===== src/rtl/tm_upravljac_if.sv =====
// Tape RAM and transition ROM bus between the tm_upravljac sequencer (master) and the memories (slave).
interface tm_upravljac_if #(
  parameter int ADDR_W  = 7,
  parameter int DATA_W  = 8,
  parameter int STATE_W = 4
);
  // Fixed-latency bus with no valid/ready: tape_q follows tape_adresa by one clock, tr_q follows
  // tr_adresa by one clock, and a write happens on every edge where tape_wren=1.
  logic [ADDR_W-1:0]          tape_adresa;
  logic [DATA_W-1:0]          tape_d;
  logic                       tape_wren;
  logic [DATA_W-1:0]          tape_q;
  logic [STATE_W+DATA_W-1:0]  tr_adresa;
  logic [STATE_W+DATA_W+1:0]  tr_q;

  modport master (
    output tape_adresa, tape_d, tape_wren, tr_adresa,
    input  tape_q, tr_q
  );

  modport slave (
    input  tape_adresa, tape_d, tape_wren, tr_adresa,
    output tape_q, tr_q
  );
endinterface


===== src/rtl/tm_upravljac.sv =====
// Turing-machine sequencer: loader passthrough when idle, read/lookup/write/move loop when running.
// Optional single-step mode (korak input, PAUZA state) is enabled with macro TM_KORAK_EN.
module tm_upravljac #(
  parameter int ADDR_W    = 7,
  parameter int DATA_W    = 8,
  parameter int STATE_W   = 4,
  parameter int STEP_W    = 12,
  parameter int MAX_STEPS = 4095
) (
  input  logic                clk,
  input  logic                reset,
  input  logic                start,
  input  logic [ADDR_W-1:0]   start_adresa,
  input  logic [ADDR_W-1:0]   ld_adresa,
  input  logic [DATA_W-1:0]   ld_d,
  input  logic                ld_wren,
`ifdef TM_KORAK_EN
  input  logic                korak,
`endif
  tm_upravljac_if.master      bus,
  output logic [STATE_W-1:0]  stanje,
  output logic [ADDR_W-1:0]   glava,
  output logic [STEP_W-1:0]   koraci,
  output logic                zauzet,
  output logic                gotovo,
  output logic                greska,
  output logic [2:0]          fsm_dbg_o
);

  typedef enum logic [2:0] {
    IDLE  = 3'd0,
    RD    = 3'd1,
    TR    = 3'd2,
    DEC   = 3'd3,
`ifdef TM_KORAK_EN
    PAUZA = 3'd5,
`endif
    WR    = 3'd4
  } fsm_e;

  fsm_e                       fsm_q;
  logic [STATE_W-1:0]         stanje_q;
  logic [ADDR_W-1:0]          glava_q;
  logic [STEP_W-1:0]          koraci_q;
  logic                       zauzet_q;
  logic                       gotovo_q;
  logic                       greska_q;
  logic [STATE_W+DATA_W-1:0]  tr_adresa_q;
  logic [STATE_W-1:0]         next_st_q;
  logic [DATA_W-1:0]          sym_q;
  logic                       dir_q;
  logic                       halt_q;

  logic [STEP_W-1:0]          koraci_d;
  logic [STATE_W+DATA_W-1:0]  tr_adresa_d;
  logic                       off_edge;
  logic                       at_limit;

  assign koraci_d = koraci_q + STEP_W'(1);
  assign at_limit = (koraci_d == STEP_W'(MAX_STEPS));
  // Moving past either end of the tape is an error; the head never wraps.
  assign off_edge = ((glava_q == '0) && !dir_q) || ((glava_q == '1) && dir_q);

  // The lookup address is presented during TR while tape_q is valid, then held.
  assign tr_adresa_d = (fsm_q == TR) ? {stanje_q, bus.tape_q} : tr_adresa_q;
  assign bus.tr_adresa = tr_adresa_d;

  always_comb begin
    bus.tape_adresa = ld_adresa;
    bus.tape_d      = ld_d;
    bus.tape_wren   = ld_wren;
    if (fsm_q != IDLE) begin
      bus.tape_adresa = glava_q;
      bus.tape_d      = sym_q;
      bus.tape_wren   = (fsm_q == WR);
    end
  end

  always_ff @(posedge clk) begin
    if (reset) begin
      fsm_q       <= IDLE;
      stanje_q    <= '0;
      glava_q     <= '0;
      koraci_q    <= '0;
      zauzet_q    <= 1'b0;
      gotovo_q    <= 1'b0;
      greska_q    <= 1'b0;
      tr_adresa_q <= '0;
      next_st_q   <= '0;
      sym_q       <= '0;
      dir_q       <= 1'b0;
      halt_q      <= 1'b0;
    end else begin
      case (fsm_q)
        IDLE: begin
          if (start) begin
            glava_q  <= start_adresa;
            stanje_q <= '0;
            koraci_q <= '0;
            gotovo_q <= 1'b0;
            greska_q <= 1'b0;
            zauzet_q <= 1'b1;
            fsm_q    <= RD;
          end
        end
        RD: fsm_q <= TR;
        TR: begin
          tr_adresa_q <= tr_adresa_d;
          fsm_q       <= DEC;
        end
        DEC: begin
          next_st_q <= bus.tr_q[STATE_W+DATA_W+1 -: STATE_W];
          sym_q     <= bus.tr_q[DATA_W+1:2];
          dir_q     <= bus.tr_q[1];
          halt_q    <= bus.tr_q[0];
          fsm_q     <= WR;
        end
        WR: begin
          stanje_q <= next_st_q;
          koraci_q <= koraci_d;
          if (halt_q) begin
            gotovo_q <= 1'b1;
            zauzet_q <= 1'b0;
            fsm_q    <= IDLE;
          end else if (off_edge) begin
            greska_q <= 1'b1;
            gotovo_q <= 1'b1;
            zauzet_q <= 1'b0;
            fsm_q    <= IDLE;
          end else begin
            glava_q <= dir_q ? (glava_q + ADDR_W'(1)) : (glava_q - ADDR_W'(1));
            if (at_limit) begin
              greska_q <= 1'b1;
              gotovo_q <= 1'b1;
              zauzet_q <= 1'b0;
              fsm_q    <= IDLE;
            end else begin
`ifdef TM_KORAK_EN
              fsm_q <= PAUZA;
`else
              fsm_q <= RD;
`endif
            end
          end
        end
`ifdef TM_KORAK_EN
        PAUZA: begin
          if (korak) fsm_q <= RD;
        end
`endif
        default: begin
          fsm_q    <= IDLE;
          zauzet_q <= 1'b0;
        end
      endcase
    end
  end

  assign stanje    = stanje_q;
  assign glava     = glava_q;
  assign koraci    = koraci_q;
  assign zauzet    = zauzet_q;
  assign gotovo    = gotovo_q;
  assign greska    = greska_q;
  assign fsm_dbg_o = fsm_q;

endmodule


===== src/flat_wrapper.sv =====
// flat-port wrapper written by rule: the top's interface ports become plain ports
module tm_upravljac_flat 
#(
  parameter int ADDR_W    = 7,
  parameter int DATA_W    = 8,
  parameter int STATE_W   = 4,
  parameter int STEP_W    = 12,
  parameter int MAX_STEPS = 4095
)
  (clk, reset, start, start_adresa, ld_adresa, ld_d, ld_wren, stanje, glava, koraci, zauzet, gotovo, greska, fsm_dbg_o, bus_tape_adresa, bus_tape_d, bus_tape_wren, bus_tr_adresa, bus_tape_q, bus_tr_q);
  tm_upravljac_if #(.ADDR_W(ADDR_W), .DATA_W(DATA_W), .STATE_W(STATE_W)) bus_i ();
  input  logic clk;
  input  logic reset;
  input  logic start;
  input  logic [ADDR_W-1:0] start_adresa;
  input  logic [ADDR_W-1:0] ld_adresa;
  input  logic [DATA_W-1:0] ld_d;
  input  logic ld_wren;
  output logic [STATE_W-1:0] stanje;
  output logic [ADDR_W-1:0] glava;
  output logic [STEP_W-1:0] koraci;
  output logic zauzet;
  output logic gotovo;
  output logic greska;
  output logic [2:0] fsm_dbg_o;
  output wire logic [$bits(bus_i.tape_adresa)-1:0] bus_tape_adresa;
  output wire logic [$bits(bus_i.tape_d)-1:0] bus_tape_d;
  output wire logic [$bits(bus_i.tape_wren)-1:0] bus_tape_wren;
  output wire logic [$bits(bus_i.tr_adresa)-1:0] bus_tr_adresa;
  input wire logic [$bits(bus_i.tape_q)-1:0] bus_tape_q;
  input wire logic [$bits(bus_i.tr_q)-1:0] bus_tr_q;
  assign bus_tape_adresa = bus_i.tape_adresa;
  assign bus_tape_d = bus_i.tape_d;
  assign bus_tape_wren = bus_i.tape_wren;
  assign bus_tr_adresa = bus_i.tr_adresa;
  assign bus_i.tape_q = bus_tape_q;
  assign bus_i.tr_q = bus_tr_q;
  tm_upravljac #(.ADDR_W(ADDR_W), .DATA_W(DATA_W), .STATE_W(STATE_W), .STEP_W(STEP_W), .MAX_STEPS(MAX_STEPS)) u_core (.clk(clk), .reset(reset), .start(start), .start_adresa(start_adresa), .ld_adresa(ld_adresa), .ld_d(ld_d), .ld_wren(ld_wren), .bus(bus_i), .stanje(stanje), .glava(glava), .koraci(koraci), .zauzet(zauzet), .gotovo(gotovo), .greska(greska), .fsm_dbg_o(fsm_dbg_o));
endmodule

===== config.mk =====
export PLATFORM = asap7
export DESIGN_NAME = tm_upravljac_flat
export DESIGN_NICKNAME = d
export VERILOG_FILES = /design/src/rtl/tm_upravljac_if.sv /design/src/rtl/tm_upravljac.sv /design/src/flat_wrapper.sv
export SDC_FILE = /design/constraint.sdc
export NUM_CORES = 1
export LEC_CHECK = 0
export ABC_AREA = 1
export ABC_CLOCK_PERIOD_IN_PS = 290
export BUFFER_PORTS_ARGS = -buffer_cell BUFx2_ASAP7_75t_R
export CORE_MARGIN = 3
export CORE_UTILIZATION = 45
export CORNER = BC
export CTS_CLUSTER_DIAMETER = 50
export CTS_CLUSTER_SIZE = 40
export DETAILED_ROUTE_END_ITERATION = 10
export PLACE_DENSITY = 0.71
export SLEW_MARGIN = 20
export SYNTH_ARGS = -nofsm -noshare
export SYNTH_HDL_FRONTEND = slang
export SYNTH_SLANG_ARGS = --single-unit

===== constraint.sdc =====
# times in ps, capacitances in fF
create_clock -name clk -period 290 [get_ports clk]
set_clock_uncertainty 20 [all_clocks]
set_input_delay 29 -clock clk [delete_from_list [all_inputs] [get_ports clk]]
set_output_delay 29 -clock clk [all_outputs]
set_load 5 [all_outputs]

===== asap7_excerpts/config.mk =====
# Excerpt of asap7/config.mk
# A value set with ?= is a default, which the design's own settings replace.
export DONT_USE_CELLS          = *x1p*_ASAP7* *xp*_ASAP7*
export DONT_USE_CELLS          += SDF* ICG*
export PLACE_DENSITY ?= 0.60
export MIN_ROUTING_LAYER       ?= M2
export MIN_CLK_ROUTING_LAYER   ?= M4
export MAX_ROUTING_LAYER       ?= M7

===== asap7_excerpts/tech.lef =====
# Excerpt of asap7/lef/asap7_tech_1x_201209.lef
LAYER M1
  TYPE ROUTING ;
  DIRECTION VERTICAL ;
  PITCH 0.036 ;
  WIDTH 0.018 ;
END M1
LAYER M2
  TYPE ROUTING ;
  DIRECTION HORIZONTAL ;
  WIDTH 0.018 ;
  PITCH 0.045 0.036 ;
END M2
LAYER M3
  TYPE ROUTING ;
  DIRECTION VERTICAL ;
  PITCH 0.036 ;
  WIDTH 0.018 ;
END M3
LAYER M4
  TYPE ROUTING ;
  DIRECTION HORIZONTAL ;
  PITCH 0.048 ;
  WIDTH 0.024 ;
END M4
LAYER M5
  TYPE ROUTING ;
  DIRECTION VERTICAL ;
  PITCH 0.048 ;
  WIDTH 0.024 ;
END M5
LAYER M6
  TYPE ROUTING ;
  DIRECTION HORIZONTAL ;
  PITCH 0.064 ;
  WIDTH 0.032 ;
END M6
LAYER M7
  TYPE ROUTING ;
  DIRECTION VERTICAL ;
  PITCH 0.064 ;
  WIDTH 0.032 ;
  TYPE ROUTING ;
  DIRECTION VERTICAL ;
END M7
# Excerpt of asap7/lef/asap7sc7p5t_28_R_1x_220121a.lef
SITE asap7sc7p5t
  CLASS CORE ;
  SIZE 0.054 BY 0.270 ;
END asap7sc7p5t

===== asap7_excerpts/setRC.tcl =====
# Excerpt of asap7/setRC.tcl
# kohm/um and fF/um, for estimates until the routed wires are extracted.
set_layer_rc -layer M2 -resistance 4.62311E-02 -capacitance 1.84542E-01
set_layer_rc -layer M3 -resistance 3.63251E-02 -capacitance 1.53955E-01
set_layer_rc -layer M4 -resistance 2.03083E-02 -capacitance 1.89434E-01
set_layer_rc -layer M5 -resistance 1.93005E-02 -capacitance 1.71593E-01
set_layer_rc -layer M6 -resistance 1.18619E-02 -capacitance 1.76146E-01
set_layer_rc -layer M7 -resistance 1.25311E-02 -capacitance 1.47030E-01
set_wire_rc -signal -resistance 3.23151E-02 -capacitance 1.73323E-01
set_wire_rc -clock -resistance 5.13971E-02 -capacitance 1.44549E-01

===== asap7_excerpts/cells.lib =====
/* Excerpt of the cell library that the flow read, with its values unchanged. Cells: for some kinds
   of gate, the type with the most instances after synthesis (run 1). Some cells of the worst setup
   path after layout (run 1) are included. Some of that path's arcs have their delay table, with
   only the index points near the path's slews and loads. Where several tables fit an arc's edges,
   the slowest sets its delay; tables that set no delay on this path are left out. Units and nominal
   conditions, the same in each file, are given once. Other cells, attributes and tables are
   omitted. */
/* asap7/lib/NLDM/asap7sc7p5t_AO_RVT_FF_nldm_211120.lib.gz */
library (asap7sc7p5t_AO_RVT_FF_nldm_211120) {
  delay_model : table_lookup;
  capacitive_load_unit (1,ff);
  leakage_power_unit : "1pW";
  time_unit : "1ps";
  voltage_unit : "1V";
  nom_temperature : 0;
  nom_voltage : 0.77;
  operating_conditions (PVT_0P77V_0C) {
    process : 1;
    temperature : 0;
    voltage : 0.77;
  }
  lu_table_template (delay_template_7x7_x1) {
    variable_1 : input_net_transition;
    variable_2 : total_output_net_capacitance;
  }
  cell (AO21x1_ASAP7_75t_R) {
    area : 0.08748;
    pin (Y) {
      direction : output;
      function : "(A1 * A2) + (B)";
      timing () {
        related_pin : "B";
        timing_sense : positive_unate;
        timing_type : combinational;
        when : "(!A1 * A2)";
        cell_rise (delay_template_7x7_x1) {
          index_1 ("10, 20, 40");
          index_2 ("0.72, 1.44, 2.88");
          values ( \
            "11.8318, 13.9384, 17.8686", \
            "13.9533, 16.1035, 20.0729", \
            "16.7949, 18.9545, 22.9151" \
          );
        }
      }
    }
    pin (A1) {
      direction : input;
      capacitance : 0.620008;
    }
    pin (A2) {
      direction : input;
      capacitance : 0.634173;
    }
    pin (B) {
      direction : input;
      capacitance : 0.634463;
    }
  }
}
/* asap7/lib/NLDM/asap7sc7p5t_INVBUF_RVT_FF_nldm_220122.lib.gz */
library (asap7sc7p5t_INVBUF_RVT_FF_nldm_211120) {
  lu_table_template (delay_template_7x7_x1) {
    variable_1 : input_net_transition;
    variable_2 : total_output_net_capacitance;
  }
  cell (BUFx2_ASAP7_75t_R) {
    area : 0.0729;
    pin (Y) {
      direction : output;
      function : "A";
      timing () {
        related_pin : "A";
        timing_sense : positive_unate;
        timing_type : combinational;
        cell_rise (delay_template_7x7_x1) {
          index_1 ("5, 10, 20");
          index_2 ("2.88, 5.76");
          values ( \
            "15.1458, 19.2469", \
            "16.6819, 20.7855", \
            "19.4002, 23.4934" \
          );
        }
      }
    }
    pin (A) {
      direction : input;
      capacitance : 0.577042;
    }
  }
  cell (BUFx3_ASAP7_75t_R) {
    area : 0.08748;
    pin (Y) {
      direction : output;
      function : "A";
      timing () {
        related_pin : "A";
        timing_sense : positive_unate;
        timing_type : combinational;
        cell_fall (delay_template_7x7_x1) {
          index_1 ("10, 20, 40");
          index_2 ("23.04, 46.08");
          values ( \
            "31.9999, 49.9048", \
            "35.091, 52.977", \
            "40.0614, 57.9568" \
          );
        }
      }
    }
    pin (A) {
      direction : input;
      capacitance : 0.693513;
    }
  }
  cell (INVx1_ASAP7_75t_R) {
    area : 0.04374;
    leakage_power () {
      value : 32.6162;
    }
    pin (Y) {
      direction : output;
      function : "!A";
    }
    pin (A) {
      direction : input;
      capacitance : 0.683716;
    }
  }
}
/* asap7/lib/NLDM/asap7sc7p5t_SIMPLE_RVT_FF_nldm_211120.lib.gz */
library (asap7sc7p5t_SIMPLE_RVT_FF_nldm_250407) {
  lu_table_template (delay_template_7x7) {
    variable_1 : input_net_transition;
    variable_2 : total_output_net_capacitance;
  }
  cell (NAND2x2_ASAP7_75t_R) {
    area : 0.1458;
    pin (Y) {
      direction : output;
      function : "(!A) + (!B)";
      timing () {
        related_pin : "A";
        timing_sense : negative_unate;
        timing_type : combinational;
        cell_rise (delay_template_7x7) {
          index_1 ("20, 40");
          index_2 ("5.76, 11.52");
          values ( \
            "18.7669, 26.515", \
            "24.8643, 33.517" \
          );
        }
      }
    }
    pin (A) {
      direction : input;
      capacitance : 2.09909;
    }
    pin (B) {
      direction : input;
      capacitance : 2.22176;
    }
  }
  cell (NOR2x1_ASAP7_75t_R) {
    area : 0.08748;
    cell_leakage_power : 45.8729;
    leakage_power () {
      value : 45.8729;
    }
    pin (Y) {
      direction : output;
      function : "(!A * !B)";
      timing () {
        related_pin : "B";
        timing_sense : negative_unate;
        timing_type : combinational;
        cell_rise (delay_template_7x7) {
          index_1 ("20, 40, 80");
          index_2 ("0.72, 1.44, 2.88");
          values ( \
            "9.11875, 11.9025, 16.3684", \
            "11.4874, 15.1058, 20.9371", \
            "14.5919, 19.3293, 27.0275" \
          );
        }
        cell_fall (delay_template_7x7) {
          index_1 ("10, 20, 40");
          index_2 ("0.72, 1.44");
          values ( \
            "7.09374, 9.07232", \
            "8.81029, 11.4265", \
            "11.1162, 14.5169" \
          );
        }
      }
    }
    pin (A) {
      direction : input;
      capacitance : 1.08944;
    }
    pin (B) {
      direction : input;
      capacitance : 1.10419;
    }
  }
}
/* asap7/lib/NLDM/asap7sc7p5t_SEQ_RVT_FF_nldm_220123.lib */
library (asap7sc7p5t_SEQ_RVT_FF_nldm_220123) {
  lu_table_template (delay_template_7x7) {
    variable_1 : input_net_transition;
    variable_2 : total_output_net_capacitance;
  }
  cell (DFFHQNx1_ASAP7_75t_R) {
    area : 0.2916;
    leakage_power () {
      value : 150.698;
    }
    pin (QN) {
      direction : output;
      function : "IQN";
    }
    pin (CLK) {
      direction : input;
      capacitance : 0.52201;
    }
    pin (D) {
      direction : input;
      capacitance : 0.62135;
    }
    ff (IQN,IQNN) {
      clocked_on : "CLK";
      next_state : "!D";
    }
  }
  cell (DFFHQNx2_ASAP7_75t_R) {
    area : 0.30618;
    pin (QN) {
      direction : output;
      function : "IQN";
      timing () {
        related_pin : "CLK";
        timing_sense : non_unate;
        timing_type : rising_edge;
        cell_fall (delay_template_7x7) {
          index_1 ("40, 80");
          index_2 ("1.44, 2.88, 5.76");
          values ( \
            "48.1432, 52.2227, 58.7419", \
            "53.3144, 57.3981, 63.9267" \
          );
        }
      }
    }
    pin (CLK) {
      direction : input;
      capacitance : 0.521959;
    }
    pin (D) {
      direction : input;
      capacitance : 0.621553;
    }
    ff (IQN,IQNN) {
      clocked_on : "CLK";
      next_state : "!D";
    }
  }
}

The excerpt's cells in the synthesized netlist (run 1)

Cells by type:

| cell             | count | area of all instances (sq um) |
|---|---|---|
| DFFHQNx1         | 55    | 16.038 |
| NOR2x1           | 44    | 3.849 |
| INVx1            | 41    | 1.793 |
| AO21x1           | 39    | 3.412 |
| BUFx2            | 13    | 0.948 |
| NAND2x2          | 3     | 0.437 |
| BUFx3            | 3     | 0.262 |
| other types (28) | 181   | 20.237 |
| all cells        | 379   | 46.977 |

Cell delays on the worst setup path of the routed design (run 1)

Loads are pin plus wire capacitance. Wire resistance can move a delay away from a plain table lookup.

Kind: flip-flop to output port
Clock arrival at the launching flip-flop: 44.9 ps

Arc by arc:

| cell     | timing arc | transitions | input wire delay (ps) | slew at the input (ps) | load (fF) | cell delay (ps) |
|---|---|---|---|---|---|---|
| DFFHQNx2 | CLK->QN    | rise->fall  | 0.0                   | 41.2                   | 5.43      | 57.9 |
| NAND2x2  | A->Y       | fall->rise  | 0.6                   | 28.6                   | 5.83      | 21.3 |
| NOR2x1   | B->Y       | rise->fall  | 0.4                   | 26.4                   | 0.93      | 10.4 |
| BUFx3    | A->Y       | fall->fall  | 0.1                   | 15.3                   | 32.17     | 33.8 |
| NOR2x1   | B->Y       | fall->rise  | 12.7                  | 73.7                   | 0.66      | 13.7 |
| AO21x1   | B->Y       | rise->rise  | 0.0                   | 18.3                   | 0.71      | 13.5 |
| BUFx2    | A->Y       | rise->rise  | 0.1                   | 9.1                    | 5.48      | 19.7 |

Arrival: 230.0 ps
Data required time: 241.0 ps
Slack: 11.0 ps

==> flow_summary_export.csv, run 1 <==
group,metric,value,unit
timing,fin_setup_tns,0,ps
placed_design,post-place-ws,52.3,ps
worst_setup_path,crit_top_cell,"NOR2x1",
floorplan,dieArea,263,sq um
clock_network,cts_tree,"done",
timing,setup_violations,0,
route,first_pass_iters,2,
layout,area_delta_synth_final,31.4,%
global_routing,grt_pass1_vias,3610,
flow_run,maxCapViolCount,0,
global_routing,gr-total-overflow,0,
worst_setup_path,critPathKind,"flop to primary output",
route,vias,3757,
floorplan,ios,105,
timing,period_minus_slack,279,ps
layout,nets,596,
yosys,async_flop_share,0,%
layout,diodes,0,
floorplan,num_rows,36,
route,totalWireLength,1210,microns
yosys,ys.flop_type,"DFFHQNx1",
timing,setup_slack,11.0,ps
power,power_density,13200,nW/um^2
global_routing,grt_max_degree,33,
worst_setup_path,cpMaxStageDelayCell,"DFFHQNx2",
yosys,syn_inst,379,
status,status,"complete, no violations",
timing,finalCritPeriodShare,96.2,%
placed_design,place.gp.congestion,0.528,
worst_setup_path,critPathTopFamily,"flip-flops",
route,drt_iter0_markers,65,
floorplan,initial_core_util,47.6,%
yosys,netlist_area,47.0,sq um
yosys,syn_nets,429,
timing,worst_pin_slew,124,ps
worst_setup_path,startpoint_type,"flop",
floorplan,coreArea,98.7,sq um
yosys,synth_most_common_cell,"DFFHQNx1",
worst_setup_path,critical_path_required,241,ps
worst_setup_path,critPathArrivalTime,230,ps
route,routed_via_density,6.07,
route,wl_m3,496,microns
global_routing,grt_pass1_wl,1840,microns
yosys,synth_area_leaders,"DFFHQNx1, NOR2x1, AO21x1",
worst_setup_path,critPathBufInv,2,
timing,fmax,3580,MHz
yosys,synth_top_cell_by_area,"DFFHQNx1",
floorplan,die_h,16.2,microns
route,wl_m4,199,microns
placed_design,port_buffers,104,
clock_network,cts_sinks,55,
yosys,synth_seq_cells,55,
clock_network,cts_setup_buffers,0,
yosys,synth_warnings,1,
route,wl_m2,437,microns
route,ant_nets,0,
clock_network,clk_pin_slew_worst_paths,42,ps
worst_setup_path,worst_path_largest_cell_delay,58,ps
layout,drive_gt1_share,48.8,%
yosys,yosysTopAreaCellShare,34.1,%
worst_setup_path,crit_fanout,32,
timing,rsz0062_at_grt,"no",
route,post-route-drc-count,0,
yosys,avgSynthCellArea,0.124,sq um
yosys,synthTopCellsByCount,"DFFHQNx1, NOR2x1, INVx1, AO21x1, NAND2x1",
clock_network,clockBufferDepth,2,
route,wl_per_cell,1.95,microns
timing,hold_viol,0,
power,p_leak,37.1,nW
yosys,ys_seq_area_share,34.1,%
worst_setup_path,path_cells,"NAND2x2, NOR2x1, BUFx3, NOR2x1, AO21x1, BUFx2",
timing,max-slew-margin-rel,61.4,%
floorplan,die-width,16.2,microns
clock_network,cts_root_buf,"BUFx2",
timing,report.final.slew_viol_count,0,
clock_network,numCtsBuffers,5,
worst_setup_path,end_kind,"primary output",
placed_design,hpwl,938,microns
power,ir_drop,3.74,mV
global_routing,grt.total_usage,5.41,%
yosys,synth_cell_types,35,
clock_network,htree_levels,2,
clock_network,clock_latency,46,ps
worst_hold_path,hold_class,"primary input to flop",
per-stage QoR:
step	area [sq um]	hold WS (ps)	power, mW	utilization (%)	instances
2_1_floorplan	47.0	13.0	0.556	-	379
3_3_place_gp	55.4	16.3	0.613	56.1	542
3_5_place_dp	55.4	16.8	0.615	56.1	542
4_1_cts	61.5	0.180	0.815	62.3	616
5_1_grt	61.7	0.174	0.838	62.5	619
6_report	61.7	0.787	0.812	62.5	619
report_power, final:
group	internal [mW]	total [mW]	switching [mW]	leakage, nW
clock	0.0791	0.187	0.107	0.888
combinational	0.132	0.294	0.162	27.1
sequential	0.311	0.332	0.0210	9.05
total	0.522	0.812	0.290	37.1
worst reg2reg max path: cells and delay by family, from the launching register on:
kind            cells  stage delay [ps]
fa+ha+maj           2               75
flops               1               63
buf+inv             3               49
simple gates        1               21
compound gates      2               16
layout make-up:
type                            count  area, sq um
Inverter                           45         2.08
Multi-Input combinational cell    256         26.7
Tap cell                           72         2.10
Clock buffer                        6        0.802
Clock inverter                      2        0.467
Fill cell                         548         37.0
Timing Repair Buffer              183         13.5
Sequential cell                    55         16.1
flip-flops by register name, summed over array words and instances (netlist names):
signal              count
u_core.koraci          12
u_core.tr_adresa_q     12
u_core.sym_q            8
u_core.glava            7
u_core.next_st_q        4
u_core.stanje           4
u_core.fsm_dbg_o        3
u_core.dir_q            1
u_core.gotovo           1
u_core.greska           1
u_core.halt_q           1
u_core.zauzet           1
path summary, 6_finish.rpt:
kind                            start               to  slack, ps  cells past startpoint
hold reg to reg         u_core.greska    u_core.greska         18                      1
setup / recovery  u_core.fsm_dbg_o[0]    bus_tape_d[6]         11                      6
hold / removal                  start    u_core.gotovo        0.8                      4
setup reg to reg      u_core.glava[0]  u_core.glava[2]         37                      8
cell families (layout without fill, tap and decap cells):
logic type      after synthesis  after routing  share of synthesized area, %
flops                        55             55                          34.1
fa+ha+maj                     2              2                         0.869
xor+xnor                     11             11                          3.79
buf+inv                      68            236                          9.09
compound gates              110            110                          25.2
simple gates                133            133                          26.9
cell usage in the layout, fill, tap and decap left out, types with 2 or more instances in the layout:
master and count:
NOR2x2 5, BUFx3 9, AND2x2 29, NAND2x2 3, NAND3x1 3, XOR2x2 6, INVx4 2, BUFx2 178
OAI22x1 5, XNOR2x2 4, INVx1 41, AO21x1 39, OA211x2 16, NOR2x1 44, AND4x1 2, AND3x1 10
AO32x1 6, NOR3x1 3, OAI21x1 12, INVx2 2, FAx1 2, DFFHQNx1 54, NAND2x1 33, OA21x2 5
AOI21x1 23
what timing repair did:
action,CTS,global route
hold buffers,66,3
gates resized for setup,0,1
hold endpoints to repair,35,3
setup endpoints to repair,0,6
per-layer routing:
metal,vias up,global-route usage (%),part of all wire (%)
M2,1936,10.8,36
M3,212,9.38,41
M7,-,0,0
M5,0,1.96,6.0
M4,47,4.56,17
M6,0,0,0
M1,1562,-,-
Note: power is estimated with default switching activity, not from simulation.
==> run 2: changes to the inputs <==
- ABC_CLOCK_PERIOD_IN_PS: 290 -> 330
- clock period: 290 -> 330 ps (I/O delays scaled with it)
==> run 2 against run 1 <==
Hold slack better by 2.0 ps. Via count shrank 2.0%. Clock power fell by 13%. Sequential share of layout area is 0.46 points higher. Non-clock buffer count down 17. Register-to-register slack improved by 19 ps. Critical path type unchanged. Critical endpoint is now bus_tape_d[1]. Largest power group unchanged.
==> flow_summary_export.csv, run 2 (synthesis results as in run 1) <==
group,metric,value,unit
placed_design,place.gp.congestion,0.535,
worst_setup_path,crit_path_start,"u_core.fsm_dbg_o[2]",
route,vias,3681,
route,wl_per_cell,1.95,microns
floorplan,initial_core_util,47.6,%
worst_setup_path,critPathKind,"flop to primary output",
floorplan,ios,105,
placed_design,hpwl,935,microns
worst_setup_path,reg2reg_slack,56,ps
layout,fillers,547,
floorplan,dieArea,263,sq um
power,p_clk_share,23.0,%
clock_network,cts_root_buf,"BUFx2",
worst_setup_path,crit_fanout,32,
worst_hold_path,hold_class,"primary input to flop",
global_routing,grt_pass1_vias,3619,
timing,whs,2.82,ps
power,p_sw,0.252,mW
power,ir_drop,4.17,mV
clock_network,cts_sinks,55,
power,sw_frac_of_total,35.7,%
power,power.share.sequential,41.3,%
floorplan,die_h,16.2,microns
floorplan,coreArea,98.7,sq um
power,power_density,11700,nW/um^2
placed_design,port_buffers,104,
route,drt_iter0_markers,65,
clock_network,clk_pin_slew_worst_paths,41,ps
timing,report.final.slew_viol_count,0,
clock_network,clock_latency,47,ps
status,status,"complete, no violations",
worst_setup_path,critical_path_required,277,ps
clock_network,cts.repair.resized,0,
power,cell_internal_pwr,0.454,mW
layout,drive_gt1_share,47.0,%
worst_setup_path,worstReg2RegStart,"u_core.fsm_dbg_o[0]",
clock_network,holdBufCountCts,56,
worst_setup_path,rr_endpoint,"u_core.glava[3]",
timing,setup_violations,0,
floorplan,die-width,16.2,microns
worst_setup_path,r2r_cells,9,
timing,period_minus_slack,311,ps
timing,rsz0062_at_grt,"no",
worst_setup_path,end_kind,"primary output",
timing,fin_setup_tns,0,ps
timing,worst_pin_slew,101,ps
worst_setup_path,critPathArrivalTime,258,ps
route,post-route-drc-count,0,
worst_setup_path,worst_path_largest_cell_delay,69,ps
clock_network,htree_levels,2,
clock_network,cts_setup_buffers,0,
power,comb_power_share,35.7,%
global_routing,grt_max_degree,33,
timing,max-slew-margin-rel,68.4,%
global_routing,grt_pass1_wl,1830,microns
worst_setup_path,timing.critical_path.to,"bus_tape_d[1]",
layout,final_cell_mix,"BUFx2, DFFHQNx1, NOR2x1, INVx1, AO21x1",
floorplan,num_rows,36,
worst_setup_path,path_cells,"INVx1, NOR2x1, BUFx3, NOR2x1, AO21x1, BUFx2",
clock_network,cts_tree,"done",
layout,diodes,0,
layout,area_delta_synth_final,29.0,%
clock_network,numCtsBuffers,5,
route,ant_nets,0,
worst_setup_path,cpMaxStageDelayCell,"DFFHQNx1",
route,first_pass_iters,2,
route,routed_via_density,6.11,
power,p_leak,35.9,nW
worst_setup_path,crit_top_cell,"NOR2x1",
worst_setup_path,startpoint_type,"flop",
flow_run,maxCapViolCount,0,
clock_network,clockBufferDepth,2,
layout,final_common_cell,"BUFx2",
global_routing,gr-total-overflow,0,
timing,hold_viol,0,
timing,finalCritPeriodShare,94.1,%
layout,nets,579,
global_routing,grt.total_usage,5.33,%
route,totalWireLength,1170,microns
timing,fmax,3220,MHz
[run 2: changes by cell type in the layout (fill, tap and decap cells not counted), sizes merged]
| cell | delta |
|---|---|
| CKINVDC | +1 |
| BUF | -17 |
| INV | -1 |
[run 2: worst min path at each step]
stage                            endpoint             from  depth (start not counted)
after floorplan             u_core.greska    u_core.greska                          1
after global placement      u_core.greska    u_core.greska                          1
after detailed placement    u_core.greska    u_core.greska                          1
after CTS                 u_core.glava[4]  start_adresa[4]                          5
after global routing      u_core.glava[4]  start_adresa[4]                          5
final                     u_core.glava[4]  start_adresa[4]                          5
[run 2: metal layers]
metal  up-vias  global-route usage, %  routed length, microns  part of all wire (%)
M7           -                      0                       0                     0
M2        1924                   10.6                     440                    38
M1        1530                      -                       -                     -
M5           0                   2.66                      94                   8.0
M6           0                      0                       0                     0
M3         176                   8.84                     445                    38
M4          51                   4.45                     192                    16
[run 2: area by class of cell]
class / count / area (sq um) / share of cell area, %
multi-input combinational: 256 / 26.7 / 44.0
timing repair buffer: 166 / 12.2 / 20.2
tap: 72 / 2.10 / 3.47
clock inverter: 2 / 0.642 / 1.06
sequential: 55 / 16.0 / 26.5
inverter: 45 / 2.08 / 3.44
clock buffer: 6 / 0.802 / 1.32
[run 2: critical path, delay by kind of cell (launching register included)]
family	cells	cell delay (ps)
buf+inv	3	83
flops	1	69
simple gates	2	27
compound gates	1	17
[run 2: power groups by stage]
stage | Combinational, mW | Clock (mW) | Sequential, mW
floorplan | 0.193 | 0 | 0.296
global placement | 0.237 | 0 | 0.301
detailed placement | 0.238 | 0 | 0.301
CTS | 0.255 | 0.165 | 0.292
global route | 0.265 | 0.171 | 0.293
finish | 0.252 | 0.163 | 0.292
[run 2: through the flow]
stage | setup slack [ps] | total power, mW | area, sq um | instances | utilization [%]
after global placement | 82.1 | 0.538 | 55.1 | 538 | 55.8
after CTS | 20.6 | 0.712 | 60.6 | 602 | 61.4
after floorplan | 87.7 | 0.489 | 47.0 | 379 | -
final | 19.4 | 0.707 | 60.6 | 602 | 61.4
after global routing | 9.52 | 0.729 | 60.6 | 602 | 61.4
after detailed placement | 77.8 | 0.539 | 55.1 | 538 | 55.8
==> run 3: changes to the inputs <==
- CORE_MARGIN: 3 -> unset
==> run 3 against run 2 <==
Register-to-register slack gained 11 ps. Sequential power about the same. Utilization decreased by 2.4 points. Total power is 4.5% lower. Fmax grew 0.50%. Clock-buffer cell count unchanged. Critical endpoint is now bus_tape_d[2]. Highest routed layer unchanged.
==> flow_summary_export.csv, run 3 (synthesis results as in run 1) <==
group,metric,value,unit
status,status,"complete, no violations",
timing,finalCritPeriodShare,93.7,%
clock_network,numCtsBuffers,5,
worst_setup_path,rr_endpoint,"u_core.glava[1]",
power,p_leak,35.4,nW
worst_hold_path,min_to,"u_core.glava[6]",
worst_setup_path,critPathArrivalTime,256,ps
power,power.share.sequential,43.2,%
global_routing,grt_pass1_wl,1620,microns
layout,area_delta_synth_final,27.4,%
timing,rsz0062_at_grt,"no",
worst_setup_path,critPathTopFamily,"buffers and inverters",
worst_setup_path,critPathBufInv,3,
route,post-route-drc-count,0,
worst_setup_path,startpoint_type,"flop",
worst_hold_path,hold_depth,5,
timing,setup_violations,0,
global_routing,gr-total-overflow,0,
layout,multi_input_area,26.7,sq um
power,power_density,11300,nW/um^2
floorplan,die_h,12.2,microns
layout,seqCellArea,16.0,sq um
route,totalWireLength,951,microns
layout,fin_area,59.9,sq um
power,p_clk_share,20.1,%
layout,final_cell_mix,"BUFx2, DFFHQNx1, NOR2x1, INVx1, AO21x1",
worst_hold_path,hold_start,"start_adresa[6]",
clock_network,clk_pin_slew_worst_paths,39,ps
floorplan,ios,105,
worst_setup_path,cpMaxStageDelayCell,"DFFHQNx1",
worst_setup_path,end_kind,"primary output",
power,comb_power_share,36.7,%
power,ir_drop,3.36,mV
placed_design,place.gp.congestion,0.539,
timing,hold_viol,0,
timing,whs,2.71,ps
layout,nets,575,
floorplan,die-width,12.2,microns
placed_design,port_buffers,104,
route,wl_per_cell,1.59,microns
timing,fmax,3240,MHz
worst_setup_path,path_cells,"INVx1, NOR2x1, BUFx3, NOR2x1, AO21x1, BUFx2",
layout,final_common_cell,"BUFx2",
route,vias,3597,
power,p_sw,0.243,mW
placed_design,hpwl,733,microns
clock_network,clockBufferDepth,2,
timing,report.final.slew_viol_count,0,
layout,fillers,570,
worst_setup_path,critPathKind,"flop to primary output",
floorplan,num_rows,37,
clock_network,cts.repair.resized,0,
worst_setup_path,r2r_cells,9,
layout,drive_gt1_share,46.6,%
placed_design,post-place-ws,74.2,ps
clock_network,holdBufCountCts,52,
clock_network,cts_root_buf,"BUFx2",
power,cell_internal_pwr,0.432,mW
worst_setup_path,worst_path_largest_cell_delay,70,ps
worst_setup_path,crit_top_cell,"NOR2x1",
global_routing,grt.total_usage,8.06,%
route,first_pass_iters,4,
worst_setup_path,critical_path_required,277,ps
timing,fin_setup_tns,0,ps
power,finalPower,0.675,mW
worst_hold_path,hold_class,"primary input to flop",
timing,setup_slack,20.9,ps
clock_network,cts_sinks,55,
worst_setup_path,reg2reg_slack,67,ps
floorplan,coreArea,101,sq um
clock_network,cts_setup_buffers,0,
floorplan,dieArea,149,sq um
global_routing,grt_pass1_vias,3613,
worst_setup_path,crit_fanout,32,
clock_network,htree_levels,2,
layout,diodes,0,
timing,max-slew-margin-rel,69.0,%
placed_design,dpl_cell_area,55.1,sq um
floorplan,initial_core_util,46.3,%
route,ant_nets,0,
flow_run,maxCapViolCount,0,
global_routing,grt_max_degree,33,
clock_network,clock_latency,45,ps
timing,worst_pin_slew,99.1,ps
route,routed_via_density,6.00,
worst_setup_path,worstReg2RegStart,"u_core.glava[2]",
route,drt_iter0_markers,81,
power,sw_frac_of_total,36.0,%
timing,period_minus_slack,309,ps
clock_network,cts_tree,"done",
## run 3: power by group through the flow
stage          combinational, mW  sequential [mW]  clock, mW
2_1_floorplan              0.193            0.296          0
3_3_place_gp               0.233            0.302          0
3_5_place_dp               0.234            0.301          0
4_1_cts                    0.249            0.292      0.138
5_1_grt                    0.259            0.294      0.144
6_report                   0.248            0.292      0.136
## run 3: layer usage
| metal | wire length, microns | vias to the layer above | part of all wire, % | GRT usage, % |
|---|---|---|---|---|
| M7 | 0 | - | 0 | 0 |
| M6 | 0 | 0 | 0 | 0 |
| M5 | 44 | 0 | 4.6 | 2.32 |
| M4 | 109 | 52 | 11 | 4.06 |
| M3 | 430 | 186 | 45 | 15.6 |
| M2 | 366 | 1838 | 38 | 17.5 |
| M1 | - | 1521 | - | - |
## run 3: cell type report
class / instances / share of cell area [%]
Clock buffer: 6 / 0.999
Clock inverter: 2 / 0.706
Inverter: 45 / 3.48
Multi-Input combinational cell: 256 / 44.5
Sequential cell: 55 / 26.8
Tap cell: 74 / 3.60
Timing Repair Buffer: 162 / 19.9
## run 3: worst register-to-register path: stages, from the launching register on
cell	delay (ps)
DFFHQNx1	67
NOR2x1	24
AND3x1	17
AOI21x1	17
NOR2x1	15
AOI21x1	34
INVx4	17
AO21x1	21
AOI21x1	9
BUFx2	15
## run 3: how the worst max path moves through the flow
stage                        startpoint          endpoint  slack [ps]  cells past startpoint
floorplan                  u_core.dir_q   u_core.glava[5]          88                      9
global placement    u_core.fsm_dbg_o[2]  bus_tr_adresa[8]          78                      5
detailed placement  u_core.fsm_dbg_o[2]  bus_tr_adresa[8]          74                      5
CTS                 u_core.fsm_dbg_o[2]  bus_tr_adresa[8]          20                      5
global route        u_core.fsm_dbg_o[2]     bus_tape_d[0]           9                      6
finish              u_core.fsm_dbg_o[2]     bus_tape_d[2]          21                      6
## run 3: metrics by stage
step | cells | utilization [%]
floorplan | 379 | -
global placement | 540 | 54.3
detailed placement | 540 | 54.3
CTS | 600 | 59.0
global route | 600 | 59.0
finish | 600 | 59.0
